--- src/rtl/word_2_byte.sv ---
// word_2_byte: splits 16-bit words into two bytes (low byte first) for the
// UART transmit path, with a one-word holding register so the next word can be
// accepted while the current one is being sent.
//
// Ports:
//   clk        rising-edge system clock
//   rst        synchronous active-low reset, not gated by ce
//   ce         clock enable; nothing advances while ce=0
//   word_dv    upstream word valid
//   word       upstream word, captured on accept
//   word_ready block can accept a word (derived from registers and rst only)
//   byte_ready downstream TX can accept a byte
//   byte_dv    byteee holds a valid byte (registered)
//   byteee     byte to transmit (registered)
//   busy       a word is in flight or held
module word_2_byte #(
  parameter int unsigned GAP_CYCLES = 0
) (
  input  logic        clk,
  input  logic        rst,
  input  logic        ce,
  input  logic        word_dv,
  input  logic [15:0] word,
  output logic        word_ready,
  input  logic        byte_ready,
  output logic        byte_dv,
  output logic [7:0]  byteee,
  output logic        busy
);

  localparam int unsigned CNT_W   = (GAP_CYCLES > 0) ? $clog2(GAP_CYCLES + 1) : 1;
  localparam logic        HAS_GAP = (GAP_CYCLES > 0);
  localparam logic [CNT_W-1:0] GAP_LOAD =
    (GAP_CYCLES > 0) ? CNT_W'(GAP_CYCLES - 1) : '0;

  typedef enum logic [1:0] {
    ST_IDLE = 2'd0,
    ST_LO   = 2'd1,
    ST_GAP  = 2'd2,
    ST_HI   = 2'd3
  } state_t;

  state_t           state_q, state_d;
  logic [15:0]      cur_q, cur_d;
  logic [15:0]      hold_q, hold_d;
  logic             hold_valid_q, hold_valid_d;
  logic [CNT_W-1:0] cnt_q, cnt_d;
  logic             tgt_hi_q, tgt_hi_d;
  logic             byte_dv_q, byte_dv_d;
  logic [7:0]       byteee_q, byteee_d;

  logic word_acc;
  logic byte_acc;

  // Ready depends only on registers and reset, never on word_dv/byte_ready.
  assign word_ready = rst & ~hold_valid_q;
  assign word_acc   = word_dv & word_ready & ce;
  assign byte_acc   = byte_dv_q & byte_ready & ce;

  assign byte_dv = byte_dv_q;
  assign byteee  = byteee_q;
  assign busy    = (state_q != ST_IDLE) | hold_valid_q;

  // Next-state, datapath and registered-output computation.
  always_comb begin
    state_d      = state_q;
    cur_d        = cur_q;
    hold_d       = hold_q;
    hold_valid_d = hold_valid_q;
    cnt_d        = cnt_q;
    tgt_hi_d     = tgt_hi_q;

    // Words arriving while a word is in flight go to the holding register,
    // except when the high byte leaves in the same cycle (handled in ST_HI).
    if (word_acc && (state_q != ST_IDLE) && !((state_q == ST_HI) && byte_acc)) begin
      hold_d       = word;
      hold_valid_d = 1'b1;
    end

    case (state_q)
      ST_IDLE: begin
        if (word_acc) begin
          cur_d   = word;
          state_d = ST_LO;
        end
      end
      ST_LO: begin
        if (byte_acc) begin
          if (HAS_GAP) begin
            state_d  = ST_GAP;
            cnt_d    = GAP_LOAD;
            tgt_hi_d = 1'b1;
          end else begin
            state_d = ST_HI;
          end
        end
      end
      ST_GAP: begin
        if (ce) begin
          if (cnt_q == '0) begin
            state_d = tgt_hi_q ? ST_HI : ST_LO;
          end else begin
            cnt_d = cnt_q - 1'b1;
          end
        end
      end
      ST_HI: begin
        if (byte_acc) begin
          if (hold_valid_q || word_acc) begin
            cur_d        = hold_valid_q ? hold_q : word;
            hold_valid_d = 1'b0;
            if (HAS_GAP) begin
              state_d  = ST_GAP;
              cnt_d    = GAP_LOAD;
              tgt_hi_d = 1'b0;
            end else begin
              state_d = ST_LO;
            end
          end else begin
            state_d = ST_IDLE;
          end
        end
      end
      default: state_d = ST_IDLE;
    endcase

    // Byte outputs follow the next state so they are valid in the cycle the
    // state is entered; they cannot change while a byte is pending.
    byte_dv_d = (state_d == ST_LO) || (state_d == ST_HI);
    byteee_d  = byteee_q;
    if (state_d == ST_LO) begin
      byteee_d = cur_d[7:0];
    end else if (state_d == ST_HI) begin
      byteee_d = cur_d[15:8];
    end
  end

  // State register with synchronous active-low reset.
  always_ff @(posedge clk) begin
    if (!rst) begin
      state_q      <= ST_IDLE;
      cur_q        <= '0;
      hold_q       <= '0;
      hold_valid_q <= 1'b0;
      cnt_q        <= '0;
      tgt_hi_q     <= 1'b0;
      byte_dv_q    <= 1'b0;
      byteee_q     <= 8'h00;
    end else begin
      state_q      <= state_d;
      cur_q        <= cur_d;
      hold_q       <= hold_d;
      hold_valid_q <= hold_valid_d;
      cnt_q        <= cnt_d;
      tgt_hi_q     <= tgt_hi_d;
      byte_dv_q    <= byte_dv_d;
      byteee_q     <= byteee_d;
    end
  end

endmodule

--- config.mk ---
export PLATFORM = asap7
export DESIGN_NAME = word_2_byte
export DESIGN_NICKNAME = d
export VERILOG_FILES = /design/src/rtl/word_2_byte.sv
export SDC_FILE = /design/constraint.sdc
export NUM_CORES = 1
export LEC_CHECK = 0
export ABC_AREA = 1
export BUFFER_PORTS_ARGS = -buffer_cell BUFx3_ASAP7_75t_R
export CAP_MARGIN = 25
export CORE_MARGIN = 2
export CORE_UTILIZATION = 50
export CORNER = BC
export CTS_CLUSTER_SIZE = 16
export DETAILED_ROUTE_END_ITERATION = 10
export PLACE_DENSITY_LB_ADDON = 0.1
export SLEW_MARGIN = 10
export SYNTH_ARGS = -nofsm -noshare
export SYNTH_HDL_FRONTEND = slang
export SYNTH_SLANG_ARGS = --single-unit
--- constraint.sdc ---
# times in ps, capacitances in fF
create_clock -name clk -period 300 [get_ports clk]
set_input_delay 30 -clock clk [delete_from_list [all_inputs] [get_ports clk]]
set_output_delay 30 -clock clk [all_outputs]
set_load 1 [all_outputs]
--- asap7_excerpts/config.mk ---
# Some lines of asap7/config.mk
# A value set with ?= is a default, which the design's own settings replace.
export DONT_USE_CELLS          = *x1p*_ASAP7* *xp*_ASAP7*
export DONT_USE_CELLS          += SDF* ICG*
export IO_PLACER_H             ?= M4
export IO_PLACER_V             ?= M5
export PLACE_DENSITY ?= 0.60
export MIN_ROUTING_LAYER       ?= M2
export MIN_CLK_ROUTING_LAYER   ?= M4
export MAX_ROUTING_LAYER       ?= M7
--- asap7_excerpts/tech.lef ---
# Some lines of asap7/lef/asap7_tech_1x_201209.lef
LAYER M1
  TYPE ROUTING ;
  DIRECTION VERTICAL ;
  PITCH 0.036 ;
  WIDTH 0.018 ;
END M1
LAYER M2
  TYPE ROUTING ;
  DIRECTION HORIZONTAL ;
  WIDTH 0.018 ;
  PITCH 0.045 0.036 ;
END M2
LAYER M3
  TYPE ROUTING ;
  DIRECTION VERTICAL ;
  PITCH 0.036 ;
  WIDTH 0.018 ;
END M3
LAYER M4
  TYPE ROUTING ;
  DIRECTION HORIZONTAL ;
  PITCH 0.048 ;
  WIDTH 0.024 ;
END M4
LAYER M5
  TYPE ROUTING ;
  DIRECTION VERTICAL ;
  PITCH 0.048 ;
  WIDTH 0.024 ;
END M5
LAYER M6
  TYPE ROUTING ;
  DIRECTION HORIZONTAL ;
  PITCH 0.064 ;
  WIDTH 0.032 ;
END M6
LAYER M7
  TYPE ROUTING ;
  DIRECTION VERTICAL ;
  PITCH 0.064 ;
  WIDTH 0.032 ;
  TYPE ROUTING ;
  DIRECTION VERTICAL ;
END M7
# Some lines of asap7/lef/asap7sc7p5t_28_R_1x_220121a.lef
SITE asap7sc7p5t
  CLASS CORE ;
  SIZE 0.054 BY 0.270 ;
END asap7sc7p5t
--- asap7_excerpts/setRC.tcl ---
# Some lines of asap7/setRC.tcl
# kohm/um and fF/um, for estimates until the routed wires are extracted.
set_layer_rc -layer M2 -resistance 4.62311E-02 -capacitance 1.84542E-01
set_layer_rc -layer M3 -resistance 3.63251E-02 -capacitance 1.53955E-01
set_layer_rc -layer M4 -resistance 2.03083E-02 -capacitance 1.89434E-01
set_layer_rc -layer M5 -resistance 1.93005E-02 -capacitance 1.71593E-01
set_layer_rc -layer M6 -resistance 1.18619E-02 -capacitance 1.76146E-01
set_layer_rc -layer M7 -resistance 1.25311E-02 -capacitance 1.47030E-01
set_wire_rc -signal -resistance 3.23151E-02 -capacitance 1.73323E-01
set_wire_rc -clock -resistance 5.13971E-02 -capacitance 1.44549E-01
--- asap7_excerpts/cells.lib ---
/* Excerpt of the cell library that the flow read, with its values unchanged. It holds, for a
   selection of cell families, the type with the most instances after synthesis of the first run.
   Some cells of the worst setup path after synthesis of the first run are included. Delay tables
   are given for some arcs of that path. All files have the units and conditions of the first. Other
   cells, attributes and tables are omitted. */
/* asap7/lib/NLDM/asap7sc7p5t_AO_RVT_FF_nldm_211120.lib.gz */
library (asap7sc7p5t_AO_RVT_FF_nldm_211120) {
  delay_model : table_lookup;
  capacitive_load_unit (1,ff);
  leakage_power_unit : "1pW";
  time_unit : "1ps";
  voltage_unit : "1V";
  nom_temperature : 0;
  nom_voltage : 0.77;
  operating_conditions (PVT_0P77V_0C) {
    process : 1;
    temperature : 0;
    voltage : 0.77;
  }
  cell (AOI21x1_ASAP7_75t_R) {
    area : 0.11664;
    leakage_power () {
      value : 80.7926;
    }
    pin (Y) {
      direction : output;
      function : "(!A1 * !B) + (!A2 * !B)";
      max_capacitance : 23.04;
    }
    pin (A1) {
      direction : input;
      capacitance : 1.23979;
    }
    pin (A2) {
      direction : input;
      capacitance : 1.08977;
    }
    pin (B) {
      direction : input;
      capacitance : 1.24162;
    }
  }
}
/* asap7/lib/NLDM/asap7sc7p5t_INVBUF_RVT_FF_nldm_220122.lib.gz */
library (asap7sc7p5t_INVBUF_RVT_FF_nldm_211120) {
  lu_table_template (delay_template_7x7_x1) {
    variable_1 : input_net_transition;
    variable_2 : total_output_net_capacitance;
  }
  cell (INVx1_ASAP7_75t_R) {
    area : 0.04374;
    leakage_power () {
      value : 32.6162;
    }
    pin (Y) {
      direction : output;
      function : "!A";
      max_capacitance : 46.08;
    }
    pin (A) {
      direction : input;
      capacitance : 0.683716;
    }
  }
  cell (INVx4_ASAP7_75t_R) {
    area : 0.08748;
    pin (Y) {
      direction : output;
      function : "!A";
      max_capacitance : 184.32;
      timing () {
        related_pin : "A";
        timing_sense : negative_unate;
        timing_type : combinational;
        cell_rise (delay_template_7x7_x1) {
          index_1 ("5, 10, 20, 40, 80, 160, 320");
          index_2 ("2.88, 5.76, 11.52, 23.04, 46.08, 92.16, 184.32");
          values ( \
            "4.96715, 6.92982, 10.8259, 18.5034, 33.8293, 64.4853, 125.813", \
            "6.37304, 8.66203, 12.5825, 20.2706, 35.6585, 66.3182, 127.541", \
            "8.36715, 11.3592, 15.9754, 23.7326, 39.1023, 69.7476, 131.038", \
            "11.0882, 15.041, 21.2557, 30.6438, 46.227, 76.6859, 138.175", \
            "14.8616, 20.26, 28.5078, 41.0482, 59.808, 90.3756, 151.454", \
            "20.4777, 27.5281, 38.6794, 55.2706, 80.6182, 118.057, 180.04", \
            "28.8855, 38.342, 52.9133, 75.3849, 109.397, 159.118, 234.231" \
          );
        }
      }
    }
    pin (A) {
      direction : input;
      capacitance : 2.5933;
    }
  }
}
/* asap7/lib/NLDM/asap7sc7p5t_SIMPLE_RVT_FF_nldm_211120.lib.gz */
library (asap7sc7p5t_SIMPLE_RVT_FF_nldm_250407) {
  lu_table_template (delay_template_7x7) {
    variable_1 : input_net_transition;
    variable_2 : total_output_net_capacitance;
  }
  cell (NAND2x1_ASAP7_75t_R) {
    area : 0.08748;
    cell_leakage_power : 73.0228;
    leakage_power () {
      value : 73.0228;
    }
    pin (Y) {
      direction : output;
      function : "(!A) + (!B)";
      max_capacitance : 46.08;
    }
    pin (A) {
      direction : input;
      capacitance : 1.07898;
    }
    pin (B) {
      direction : input;
      capacitance : 1.08055;
    }
  }
  cell (NAND2x2_ASAP7_75t_R) {
    area : 0.1458;
    pin (Y) {
      direction : output;
      function : "(!A) + (!B)";
      max_capacitance : 92.16;
      timing () {
        related_pin : "B";
        timing_sense : negative_unate;
        timing_type : combinational;
        cell_fall (delay_template_7x7) {
          index_1 ("5, 10, 20, 40, 80, 160, 320");
          index_2 ("1.44, 2.88, 5.76, 11.52, 23.04, 46.08, 92.16");
          values ( \
            "5.19586, 6.74077, 9.7204, 15.5943, 27.2733, 50.5912, 97.2108", \
            "6.33679, 8.18775, 11.2237, 17.1119, 28.8092, 52.1383, 98.758", \
            "7.66387, 10.1078, 13.9841, 20.1783, 31.9038, 55.2383, 101.869", \
            "9.16517, 12.4305, 17.5801, 25.558, 38.0818, 61.4642, 108.167", \
            "10.6479, 14.888, 21.7986, 32.4248, 48.6971, 73.8867, 120.57", \
            "11.4928, 17.1735, 26.2761, 40.5253, 62.1803, 94.8745, 145.462", \
            "10.3385, 17.9382, 30.049, 48.7805, 77.8976, 121.511, 187.362" \
          );
        }
      }
    }
    pin (A) {
      direction : input;
      capacitance : 2.09909;
    }
    pin (B) {
      direction : input;
      capacitance : 2.22176;
    }
  }
}
/* asap7/lib/NLDM/asap7sc7p5t_SEQ_RVT_FF_nldm_220123.lib */
library (asap7sc7p5t_SEQ_RVT_FF_nldm_220123) {
  cell (DFFHQNx1_ASAP7_75t_R) {
    area : 0.2916;
    leakage_power () {
      value : 150.698;
    }
    pin (QN) {
      direction : output;
      function : "IQN";
      max_capacitance : 46.08;
    }
    pin (CLK) {
      direction : input;
      capacitance : 0.52201;
    }
    pin (D) {
      direction : input;
      capacitance : 0.62135;
    }
    ff (IQN,IQNN) {
      clocked_on : "CLK";
      next_state : "!D";
    }
  }
}
# Yosys cells after proc, flatten, opt, wreduce, memory -nomap -nowiden
# Cells that the tools add are included.
totals:
  reg_bits: 45
  in_bits: 21
  out_inout_bits: 11
  elab_cells: 49
op_classes:
  addsub: 1
  eq_ne: 5
  n_mux: 19
  bitwise_logic: 7
  n_reduce_logical: 10
op_table:
  columns: ["operator", "n"]
  rows:
  - ["two-way mux 16 bit", 4]
  - ["case mux 16 bit (2 select lines)", 1]
  - ["two-way mux 8 bit", 2]
  - ["two-way mux 2 bit", 5]
  - ["case mux 2 bit (4 select lines)", 1]
  - ["== test 2 bit, second input constant", 3]
  - ["two-way mux 1 bit", 6]
  - ["bitwise AND 1 bit", 5]
  - ["== test 2 x 1 -> 1 bit, second input constant", 2]
  - ["nonzero test 2 bit", 2]
  - ["logical AND 1 bit", 3]
  - ["logical NOT 2 bit", 1]
  - ["logical OR 1 bit", 2]
  - ["AND reduction 2 bit", 1]
  - ["logical NOT 1 bit", 1]
  - ["NOT 1 bit", 1]
  - ["bitwise OR 1 bit", 1]
  - ["subtractor 1 bit, second input constant", 1]

# Logic depth before layout (Yosys ltp)
# Gate-level depths: netlist of the first run.
logic_depth:
  ltp_word: 11
  mapped_depth: 10
  ltp_nobuf: 10

# Worst setup path after synthesis of the first run
# No wires, ideal clock.
synth_path:
  path_kind: "reg2reg"
  startpoint: "register byte_dv_q, in the netlist byte_dv"
  endpoint: "register byteee_q[7], in the netlist byteee[7]"
  setup_time_ps: 15.3
  arrival_time_ps: 205.0
  required_ps: 284.7
  slack_ps: 79.7
  stages_incl_launch_ff: 11
  n_path_buf: 0
  period_less_slack_ps: 220.3
  path_cell_list: "DFFHQNx1 > NOR2x2 > INVx4 > NOR2x2 > INVx4 > NOR2x2 > OAI21x1 > NAND2x2 > INVx4 > NAND2x1 > NAND2x2"
synth_between:
  elab_chain_len: 6
  word_cells_on_any_way: 12
  classes_between: "eq/ne: 2; mux: 7; bitwise: 2; reduce/logical: 1"
synth_lines:
  columns: ["element", "line", "rtl"]
  rows:
  - ["start, declared", "49", "logic byte_dv_q, byte_dv_d;"]
  - ["start signal, assigned", "156", "byte_dv_q <= byte_dv_d;"]
  - ["bitwise AND 1 bit * (2 in series)", "58", "assign byte_acc = byte_dv_q & byte_ready & ce;"]
  - ["two-way mux 2 bit (tied with other cells)", "108", "if (byte_acc) begin"]
  - ["case mux 2 bit (4 select lines) / case mux 16 bit (2 select lines) (equally long branches)", "80", "case (state_q)"]
  - ["== test 2 x 1 -> 1 bit (tied with other cells)", "131", "if (state_d == ST_LO) begin"]
  - ["two-way mux 8 bit / nonzero test 2 bit (equally long branches)", null, null]
  - ["end signal, assigned", "157", "byteee_q <= byteee_d;"]
  - ["end, declared", "50", "logic [7:0] byteee_q, byteee_d;"]
# Every way passes the cells marked *; elsewhere a longest branch is shown, timed or not. The select of a mux whose other input is x is not followed.
# A chain may end at the register's enable or synchronous reset.

# Worst setup path after layout of the first run
layout_path:
  startpoint: "register byte_dv_q, in the netlist byte_dv"
  endpoint: "register byteee_q[2], in the netlist byteee[2]"
# Same word-level chain as after synthesis.

# Cells and area after synthesis of the first run, for the excerpt's cell types
synth_cell_usage:
  columns: ["cell", "n", "total_area_um2"]
  rows:
  - ["NAND2x1", 59, 5.161]
  - ["DFFHQNx1", 43, 12.539]
  - ["AOI21x1", 33, 3.849]
  - ["INVx1", 32, 1.400]
  - ["NAND2x2", 4, 0.583]
  - ["INVx4", 3, 0.262]
  - ["types not in the excerpt (19)", 129, 13.705]
  - ["total", 303, 37.500]

# Worst setup path after synthesis of the first run, arc by arc
# No wires, ideal clock.
synth_path_start:
  path_kind: "reg2reg"
  launch_clock_arrival_ps: 0.0
synth_path_arcs:
  columns: ["cell", "arc", "edge_in_out", "in_slew_ps", "output_load_fF", "cell_delay_ps", "t_out_ps"]
  rows:
  - ["DFFHQNx1", "CLK to QN", "rise to rise", 0.0, 4.98, 47.6, 47.6]
  - ["NOR2x2", "A to Y", "rise to fall", 37.6, 9.34, 26.2, 73.8]
  - ["INVx4", "A to Y", "fall to rise", 33.0, 5.29, 13.2, 87.0]
  - ["NOR2x2", "B to Y", "rise to fall", 16.0, 3.83, 11.9, 98.9]
  - ["INVx4", "A to Y", "fall to rise", 17.2, 5.34, 10.2, 109.1]
  - ["NOR2x2", "B to Y", "rise to fall", 12.5, 1.08, 7.1, 116.2]
  - ["OAI21x1", "A2 to Y", "fall to rise", 15.2, 11.53, 37.7, 153.8]
  - ["NAND2x2", "B to Y", "rise to fall", 71.3, 3.95, 16.8, 170.6]
  - ["INVx4", "A to Y", "fall to rise", 23.7, 8.43, 14.3, 184.9]
  - ["NAND2x1", "A to Y", "rise to fall", 18.2, 2.04, 10.7, 195.6]
  - ["NAND2x2", "A to Y", "fall to rise", 14.4, 0.62, 9.4, 205.0]
synth_path_end:
  arrival_time_ps: 205.0
  required_ps: 284.7
  slack_ps: 79.7

==> metrics, run 1 <==
global route total overflow=0; Critical Path Start=byte_dv; Post-Synthesis Cells=303; gp weighted congestion=0.550; unrepaired setup endpoints after global routing=no; Setup Crit Path Kind=flip-flop to flip-flop; total CTS buffers=5; Worst Setup End Kind=flip-flop; status=completed; final setup fails=0; leakage power=26.6 nW; startpoint class of the critical path=flip-flop; routed len/inst=1.74 um; Max-Cap Viols=0; asr flop ratio synth=0%; total power divided by cell area=9650 nW/um^2; vias in the first global route=2,468; Worst Path Arrival=267 ps; DR vias=2,574; Cell Rows=31; HP Start=word[15]; drt pass-1 iters=2; die height=12.7 um; final hold violations=0; Worst-path clk slew=30 ps; worst hold path depth=3; Cell Area, Placed=41.5 um^2; Final min period=239 ps; final core occ=58.5%; dpl hpwl=526 um; VDD IR max=2.71 mV; Root Buffer=BUFx2; Synth cell types=25; TritonCTS sink count=43; # hold bufs at CTS=0; post-route cell area=42.0 um^2; largest net degree at the start of global routing=31; Reg2Reg Launch Point=byte_dv; Clock Latency Late Sink=40 ps; Max-slew headroom=81.1%; Final Non-Filler Cells=396; share of cells above drive strength 1=30.8%; DRC=0; Routed Antenna Nets=0; NumNets Final=354; Avg Cell Area, Syn=0.124 um^2; first-pass GRT wire length=1180 um; dpl cells=388; Post-CTS Resized=0; ant diodes=0; number of synthesized register bits=43; fin. max-slew vios=0; 1st-iter DRT viols=50; H-tree depth=2; Max Fclk=4180 MHz; Starting Density=52.2%; synth warn=1; period utilization=79.7%; Worst Path Max Fanout=13; Worst-Margin Slew=60.5 ps; core area=71.9 um^2; num ports=32; r2r setup slk=61 ps; top_reg_cell synth=DFFHQNx1; Critical Path RT=328 ps; Seq/Total Area, Yosys=33.4%; routed vias/inst=6.50; area grow syn2layout=12.1%; final WL=690 um; die area=160 um^2; syn_nets=324; Hold WC Path Type=primary input to flip-flop; port buffer count=31; Setup Buffers After CTS=0; Global Route Usage Sum=5.48%; Worst Skew=3.58 ps; Netlist Area Pre-Place=37.5 um^2; Die Wd=12.7 um; R2R cell count=10; setup tns final=0 ps; Clock Path Buffers=2; CTS tree=built
[metrics by stage]
stage	total power, mW	worst slack [ps]	hold WS [ps]
2_1_floorplan	0.289	79.7	35.4
3_5_place_dp	0.311	56.8	48.7
4_1_cts	0.409	62.4	3.66
5_1_grt	0.419	50.8	3.15
6_report	0.406	60.9	5.41
3_3_place_gp	0.310	59.9	49.6
[worst max-delay path: stages, from the launching register on]
cell and delay (ps):
DFFHQNx1 55, NOR2x2 28, INVx4 26, NOR2x2 16, INVx4 11, NOR2x2 7, OAI21x1 25, NAND2x2 15
INVx4 14, AOI21x1 11, OAI21x1 10
[registers in the layout, indices dropped and copies added, names as in the netlist]
name / flops
state_q: 1
byte_dv: 1
cur_q: 16
hold_q: 16
hold_valid_q: 1
byteee: 8
[layer usage]
metal	GRT usage [%]	wire, um	vias up
M1	-	-	1059
M2	12.9	291	1380
M3	10.7	326	112
M4	1.66	53	23
M5	1.30	18	0
M6	0	0	0
M7	0	0	-
[Yosys cell counts, types with 2 or more instances]
master | number | area (um^2)
INVx1 | 32 | 1.40
AND2x2 | 10 | 0.875
OA211x2 | 16 | 1.87
NAND2x1 | 59 | 5.16
OAI21x1 | 19 | 2.22
INVx2 | 2 | 0.117
NOR2x1 | 18 | 1.57
DFFHQNx1 | 43 | 12.5
BUFx2 | 14 | 1.02
NOR2x2 | 3 | 0.437
AOI21x1 | 33 | 3.85
AO21x1 | 6 | 0.525
NOR3x1 | 2 | 0.321
AO22x1 | 2 | 0.262
OA21x2 | 16 | 1.63
INVx4 | 3 | 0.262
AOI22x1 | 14 | 2.04
NAND2x2 | 4 | 0.583
[area by class of cell]
class | instances | area, um^2
fillers | 409 | 29.8
clock inverters | 2 | 0.146
flip-flops and latches | 43 | 12.5
clock buffers | 6 | 0.437
repair buffers | 39 | 3.41
inverters | 38 | 1.85
multi-input cells | 206 | 21.9
well taps | 62 | 1.81
[placed cells by master, fill, tap and decap left out, types with 10 or more instances in the layout]
| cell type | n |
|---|---|
| NAND2x1 | 59 |
| BUFx3 | 39 |
| OAI21x1 | 19 |
| AOI22x1 | 14 |
| AOI21x1 | 33 |
| OA211x2 | 16 |
| INVx1 | 32 |
| NOR2x1 | 18 |
| OA21x2 | 16 |
| DFFHQNx1 | 43 |
| AND2x2 | 10 |
[logic make-up (layout without fill, tap and decap cells)]
family | count (synthesis) | after routing | share of synthesized area (%)
flip-flops | 43 | 43 | 33.4
AND/OR/NAND/NOR | 99 | 99 | 24.8
buffers and inverters | 54 | 85 | 8.28
AO/OA/AOI/OAI | 107 | 107 | 33.5
[worst paths after layout]
| kind | to |
|---|---|
| max | byteee[2] |
| min | cur_q[15] |
| max reg2reg | byteee[2] |
| min reg2reg | byteee[0] |
[report_power, final]
group	total (mW)	internal [mW]	switching, mW
Combinational	0.0722	0.0307	0.0415
Sequential	0.229	0.224	0.00514
Clock	0.104	0.0308	0.0732
Total	0.406	0.286	0.120
No activity file was read; power rests on OpenSTA's default activity.
==> run 2, diff against run 1 <==
==> constraint.sdc (replaced) <==
# times in ps, capacitances in fF
create_clock -name clk -period 235 [get_ports clk]
set_input_delay 23.5 -clock clk [delete_from_list [all_inputs] [get_ports clk]]
set_output_delay 23.5 -clock clk [all_outputs]
set_load 1 [all_outputs]
==> metrics, run 2 (synthesized netlist as in run 1, its figures left out) <==
status=completed (unchanged); Routed Antenna Nets=0 (unchanged); most common cell after layout, fill and taps aside=NAND2x1 (unchanged); Critical Path Start=hold_valid_q (was byte_dv); final setup fails=0 (unchanged); R2R cell count=9 (was 10); core area=71.9 um^2 (unchanged); die area=160 um^2 (unchanged); final hold violations=0 (unchanged); VDD IR max=2.80 mV (was 2.71 mV); DR vias=2,671 (was 2,574); Cell Area, Placed=42.0 um^2 (was 41.5 um^2); Max-Cap Viols=0 (unchanged); num ports=32 (unchanged); Post-CTS Resized=0 (unchanged); Crit path depth=9 (was 10); Worst Path Max Fanout=11 (was 13); final core occ=60.2% (was 58.5%); area grow syn2layout=15.4% (was 12.1%); share of cells above drive strength 1=33.8% (was 30.8%); Final min period=210 ps (was 239 ps); Worst-Margin Slew=54.3 ps (was 60.5 ps); leakage power=27.8 nW (was 26.6 nW); fin. max-slew vios=0 (unchanged); Clock Path Buffers=2 (unchanged); Clock Latency Late Sink=41 ps (was 40 ps); TritonCTS sink count=43 (unchanged); Global Route Usage Sum=5.75% (was 5.48%); routed vias/inst=6.50 (about the same); die height=12.7 um (unchanged); Setup Crit Path Kind=flip-flop to flip-flop (unchanged); Die Wd=12.7 um (unchanged); post-route cell area=43.3 um^2 (was 42.0 um^2); setup tns final=0 ps (unchanged); gp weighted congestion=0.553 (was 0.550); H-tree depth=2 (unchanged); M3 GRT Util=11.1% (was 10.7%); Max-slew headroom=83.0% (was 81.1%); CP peak stage delay=54 ps (was 55 ps); crit path cell chain=NAND2x2 > NOR2x1 > AND2x4 > INVx2 > OAI21x1 > BUFx3 > NOR2x1 > AOI21x1 > OAI21x1 (was NOR2x2 > INVx4 > NOR2x2 > INVx4 > NOR2x2 > OAI21x1 > NAND2x2 > INVx4 > AOI21x1 > OAI21x1); Worst-path clk slew=30 ps (about the same); largest net degree at the start of global routing=35 (was 31); Worst Setup EP=byteee[1] (was byteee[2]); Starting Density=52.2% (unchanged); busiest grt layer=M2 (unchanged); Crit-path slowest cell=DFFHQNx1 (unchanged); total CTS buffers=5 (unchanged); ant diodes=0 (unchanged); Reg2Reg Launch Point=hold_valid_q (was byte_dv); Worst Setup End Kind=flip-flop (unchanged); port buffer count=31 (unchanged); first-pass GRT wire length=1230 um (was 1180 um); vias in the first global route=2,537 (was 2,468); Cell Rows=31 (unchanged); period utilization=89.5% (was 79.7%); startpoint class of the critical path=flip-flop (unchanged); most frequent cells in the layout=59 x NAND2x1, 44 x BUFx3, 43 x DFFHQNx1, 33 x AOI21x1, 32 x INVx1 (was 59 x NAND2x1, 43 x DFFHQNx1, 39 x BUFx3, 33 x AOI21x1, 32 x INVx1); Critical Path RT=263 ps (was 328 ps); Crit path max-delay family=simple AND/OR/NAND/NOR gates (unchanged); Sequential Area=12.5 um^2 (unchanged); GR Util M4=1.71% (was 1.66%); R2R Path End=byteee[1] (was byteee[2]); Root Buffer=BUFx2 (unchanged); worst hold path depth=2 (was 3); unrepaired setup endpoints after global routing=no (unchanged); Worst Path Arrival=238 ps (was 267 ps); r2r setup slk=25 ps (was 61 ps); NumNets Final=370 (was 354); 1st-iter DRT viols=50 (unchanged); global route total overflow=0 (unchanged); final WL=740 um (was 690 um); M2 usage=13.4% (was 12.9%); CTS tree=built (unchanged); # fillers=407 (was 409); multi-input logic area=21.9 um^2 (unchanged); drt pass-1 iters=4 (was 2); dpl hpwl=549 um (was 526 um); CP bufs+invs=2 (was 3); total power divided by cell area=12,000 nW/um^2 (was 9650 nW/um^2); Hold WC Path Type=primary input to flip-flop (unchanged); DRC=0 (unchanged); Worst Skew=4.15 ps (was 3.58 ps); routed len/inst=1.80 um (was 1.74 um); Max Fclk=4760 MHz (was 4180 MHz)
## run 2: cell types whose count changed in the layout (fill, tap and decap cells not counted), sizes merged
cell	change
BUF	+16
INV	-1
## run 2: final cells by class
class,instances,area share (%)
tap,62,4.18
timing repair buffer,55,10.9
clock buffer,6,1.01
inverter,38,4.28
clock inverter,1,0.168
sequential,43,29.0
multi-input combinational,206,50.5
## run 2: routing by layer
metal  vias to the layer above  routed length (um)
M1                        1090                   -
M2                        1449                 316
M3                         108                 343
M4                          24                  55
M5                           0                  25
M6                           0                   0
M7                           -                   0
## run 2: metrics by stage
step | setup WS (ps) | hold WS, ps | std cells | power (mW)
6_report | 24.8 | 2.68 | 411 | 0.518
5_1_grt | 19.2 | 0.336 | 411 | 0.535
4_1_cts | 26.6 | 0.107 | 407 | 0.520
3_5_place_dp | 27.6 | 43.6 | 394 | 0.399
3_3_place_gp | 29.6 | 43.4 | 394 | 0.398
2_1_floorplan | 14.7 | 28.9 | 303 | 0.369
## run 2: power breakdown
group          switching (mW)  internal (mW)  leakage, nW
Combinational          0.0547         0.0435         20.4
Sequential            0.00663          0.286         7.07
Clock                  0.0906         0.0368        0.310
## run 2: repair_timing
| action | CTS | global route |
|---|---|---|
| hold endpoints to repair | 6 | 4 |
| setup endpoints to repair | 0 | 0 |
| setup buffers | 0 | 0 |
| hold buffers | 6 | 4 |
## run 2: worst min-delay path by stage
stage	from	endpoint	slack (ps)
3_5_place_dp	word[11]	cur_q[11]	44
3_3_place_gp	word[11]	cur_q[11]	43
4_1_cts	word[4]	cur_q[4]	0.1
5_1_grt	word[9]	hold_q[9]	0.3
2_1_floorplan	word[11]	cur_q[11]	29
6_report	word[9]	hold_q[9]	3
## run 2: worst register-to-register path, stage by stage, from the launching register on
cell and delay (ps):
DFFHQNx1 54, NAND2x2 17, NOR2x1 17, AND2x4 26
INVx2 11, OAI21x1 19, BUFx3 26, NOR2x1 11
AOI21x1 8, OAI21x1 9
==> run 3, diff against run 2 <==
--- a/config.mk
+++ b/config.mk
@@ -8,6 +8,7 @@
 export ABC_AREA = 1
 export BUFFER_PORTS_ARGS = -buffer_cell BUFx3_ASAP7_75t_R
 export CAP_MARGIN = 25
+export CORE_ASPECT_RATIO = 0.8
 export CORE_MARGIN = 2
 export CORE_UTILIZATION = 50
 export CORNER = BC
==> constraint.sdc (replaced) <==
# times in ps, capacitances in fF
create_clock -name clk -period 235 [get_ports clk]
set_input_delay 23.5 -clock clk [delete_from_list [all_inputs] [get_ports clk]]
set_output_delay 23.5 -clock clk [all_outputs]
set_load 5 [all_outputs]
==> metrics, run 3 (synthesized netlist as in run 1, its figures left out) <==
CTS tree=built (unchanged); period utilization=93.7% (was 89.5%); Worst-Margin Slew=60.7 ps (was 54.3 ps); CP peak stage delay=54 ps (about the same); total CTS buffers=5 (unchanged); area grow syn2layout=14.3% (was 15.4%); dpl cells=387 (was 394); Die Wd=13.7 um (was 12.7 um); Routed Antenna Nets=0 (unchanged); most frequent cells in the layout=59 x NAND2x1, 43 x DFFHQNx1, 43 x BUFx3, 33 x AOI21x1, 32 x INVx1 (was 59 x NAND2x1, 44 x BUFx3, 43 x DFFHQNx1, 33 x AOI21x1, 32 x INVx1); Critical Path RT=262 ps (was 263 ps); NumNets Final=364 (was 370); Critical Path Start=hold_valid_q (unchanged); Clock Latency Late Sink=40 ps (was 41 ps); ant diodes=0 (unchanged); dpl hpwl=541 um (was 549 um); Max-slew headroom=81.0% (was 83.0%); final hold violations=0 (unchanged); share of cells above drive strength 1=32.7% (was 33.8%); vias in the first global route=2,516 (was 2,537); R2R Path End=byteee[5] (was byteee[1]); Clock Path Buffers=2 (unchanged); Root Buffer=BUFx2 (unchanged); Reg2Reg Launch Point=hold_valid_q (unchanged); R2R cell count=9 (unchanged); Worst Setup EP=byteee[5] (was byteee[1]); Crit path depth=9 (unchanged); Worst Setup End Kind=flip-flop (unchanged); Hold WC Path Type=primary input to flip-flop (unchanged); Power Total=551 uW (was 518 uW); Crit-path slowest cell=DFFHQNx1 (unchanged); Max Fclk=4540 MHz (was 4760 MHz); num ports=32 (unchanged); setup tns final=0 ps (unchanged); global route total overflow=0 (unchanged); Final min period=220 ps (was 210 ps); Global Route Usage Sum=5.69% (was 5.75%); routed vias/inst=6.63 (was 6.50); first-pass GRT wire length=1220 um (was 1230 um); 1st-iter DRT viols=55 (was 50); Starting Density=51.6% (was 52.2%); # hold bufs at CTS=4 (was 6); crit path cell chain=NAND2x2 > NOR2x1 > AND2x4 > INVx2 > OAI21x1 > BUFx3 > NOR2x1 > AOI21x1 > AOI21x1 (was NAND2x2 > NOR2x1 > AND2x4 > INVx2 > OAI21x1 > BUFx3 > NOR2x1 > AOI21x1 > OAI21x1); DR vias=2,646 (was 2,671); routed len/inst=1.84 um (was 1.80 um); leakage power=27.7 nW (was 27.8 nW); drt pass-1 iters=2 (was 4); Worst Path Max Fanout=18 (was 11); Setup Crit Path Kind=flip-flop to flip-flop (unchanged); H-tree depth=2 (unchanged); Worst Path Arrival=247 ps (was 238 ps); dpl ws=20.0 ps (was 27.6 ps); final WL=733 um (was 740 um); final worst setup slack=14.9 ps (was 24.8 ps); r2r setup slk=15 ps (was 25 ps); Worst-path clk slew=29 ps (was 30 ps); total power divided by cell area=12,900 nW/um^2 (was 12,000 nW/um^2); die height=11.7 um (was 12.7 um); core area=72.7 um^2 (was 71.9 um^2); final setup fails=0 (unchanged); die area=161 um^2 (was 160 um^2); fin. max-slew vios=0 (unchanged); status=completed (unchanged); Crit path max-delay family=simple AND/OR/NAND/NOR gates (unchanged); unrepaired setup endpoints after global routing=no (unchanged); startpoint class of the critical path=flip-flop (unchanged); most common cell after layout, fill and taps aside=NAND2x1 (unchanged); CP bufs+invs=2 (unchanged); Worst Skew=3.64 ps (was 4.15 ps); VDD IR max=3.27 mV (was 2.80 mV); Cell Rows=28 (was 31); Setup Buffers After CTS=0 (unchanged); gp weighted congestion=0.550 (was 0.553); Max-Cap Viols=0 (unchanged); port buffer count=31 (unchanged); final core occ=59.0% (was 60.2%); DRC=0 (unchanged); Final Non-Filler Cells=399 (was 411); largest net degree at the start of global routing=35 (unchanged); TritonCTS sink count=43 (unchanged); Post-CTS Resized=0 (unchanged)
==> run 3: changes by cell type in the layout (fill, tap and decap cells not counted), sizes merged <==
cell	change
BUF	-5
INV	-1
==> run 3: power breakdown <==
part           total [mW]  internal [mW]  switching, mW
Combinational       0.101         0.0420         0.0586
Clock               0.158         0.0680         0.0895
Sequential          0.293          0.286        0.00659
==> run 3: metrics by stage <==
step / hold slack [ps] / instance area [um^2]
floorplan: 28.9 / 37.5
CTS: 0.243 / 42.8
global placement: 43.6 / 41.8
detailed placement: 43.7 / 41.8
global route: 0.303 / 42.9
finish: 1.08 / 42.9
==> run 3: area by class of cell <==
| cell class | count | area (um^2) |
|---|---|---|
| Multi-Input combinational cell | 206 | 21.9 |
| Clock buffer | 7 | 0.714 |
| Timing Repair Buffer | 49 | 4.27 |
| Sequential cell | 43 | 12.5 |
| Tap cell | 56 | 1.63 |
| Fill cell | 433 | 29.8 |
| Inverter | 38 | 1.85 |
==> run 3: worst min-delay path by stage <==
stage / from / end / slack, ps / depth (start not counted)
floorplan: word[11] / cur_q[11] / 29 / 2
global placement: word[11] / cur_q[11] / 44 / 3
detailed placement: word[11] / cur_q[11] / 44 / 3
CTS: word[2] / cur_q[2] / 0.2 / 3
global route: word[13] / hold_q[13] / 0.3 / 2
finish: word[13] / hold_q[13] / 1 / 2
==> run 3: metal layers <==
| layer | routed length (um) | part of all wire [%] | GRT usage, % | up-vias |
|---|---|---|---|---|
| M7 | 0 | 0 | 0 | - |
| M6 | 0 | 0 | 0 | 0 |
| M5 | 19 | 2.6 | 1.30 | 0 |
| M4 | 52 | 7.1 | 1.70 | 18 |
| M3 | 326 | 44 | 10.6 | 109 |
| M2 | 336 | 46 | 14.0 | 1440 |
| M1 | - | - | - | 1079 |
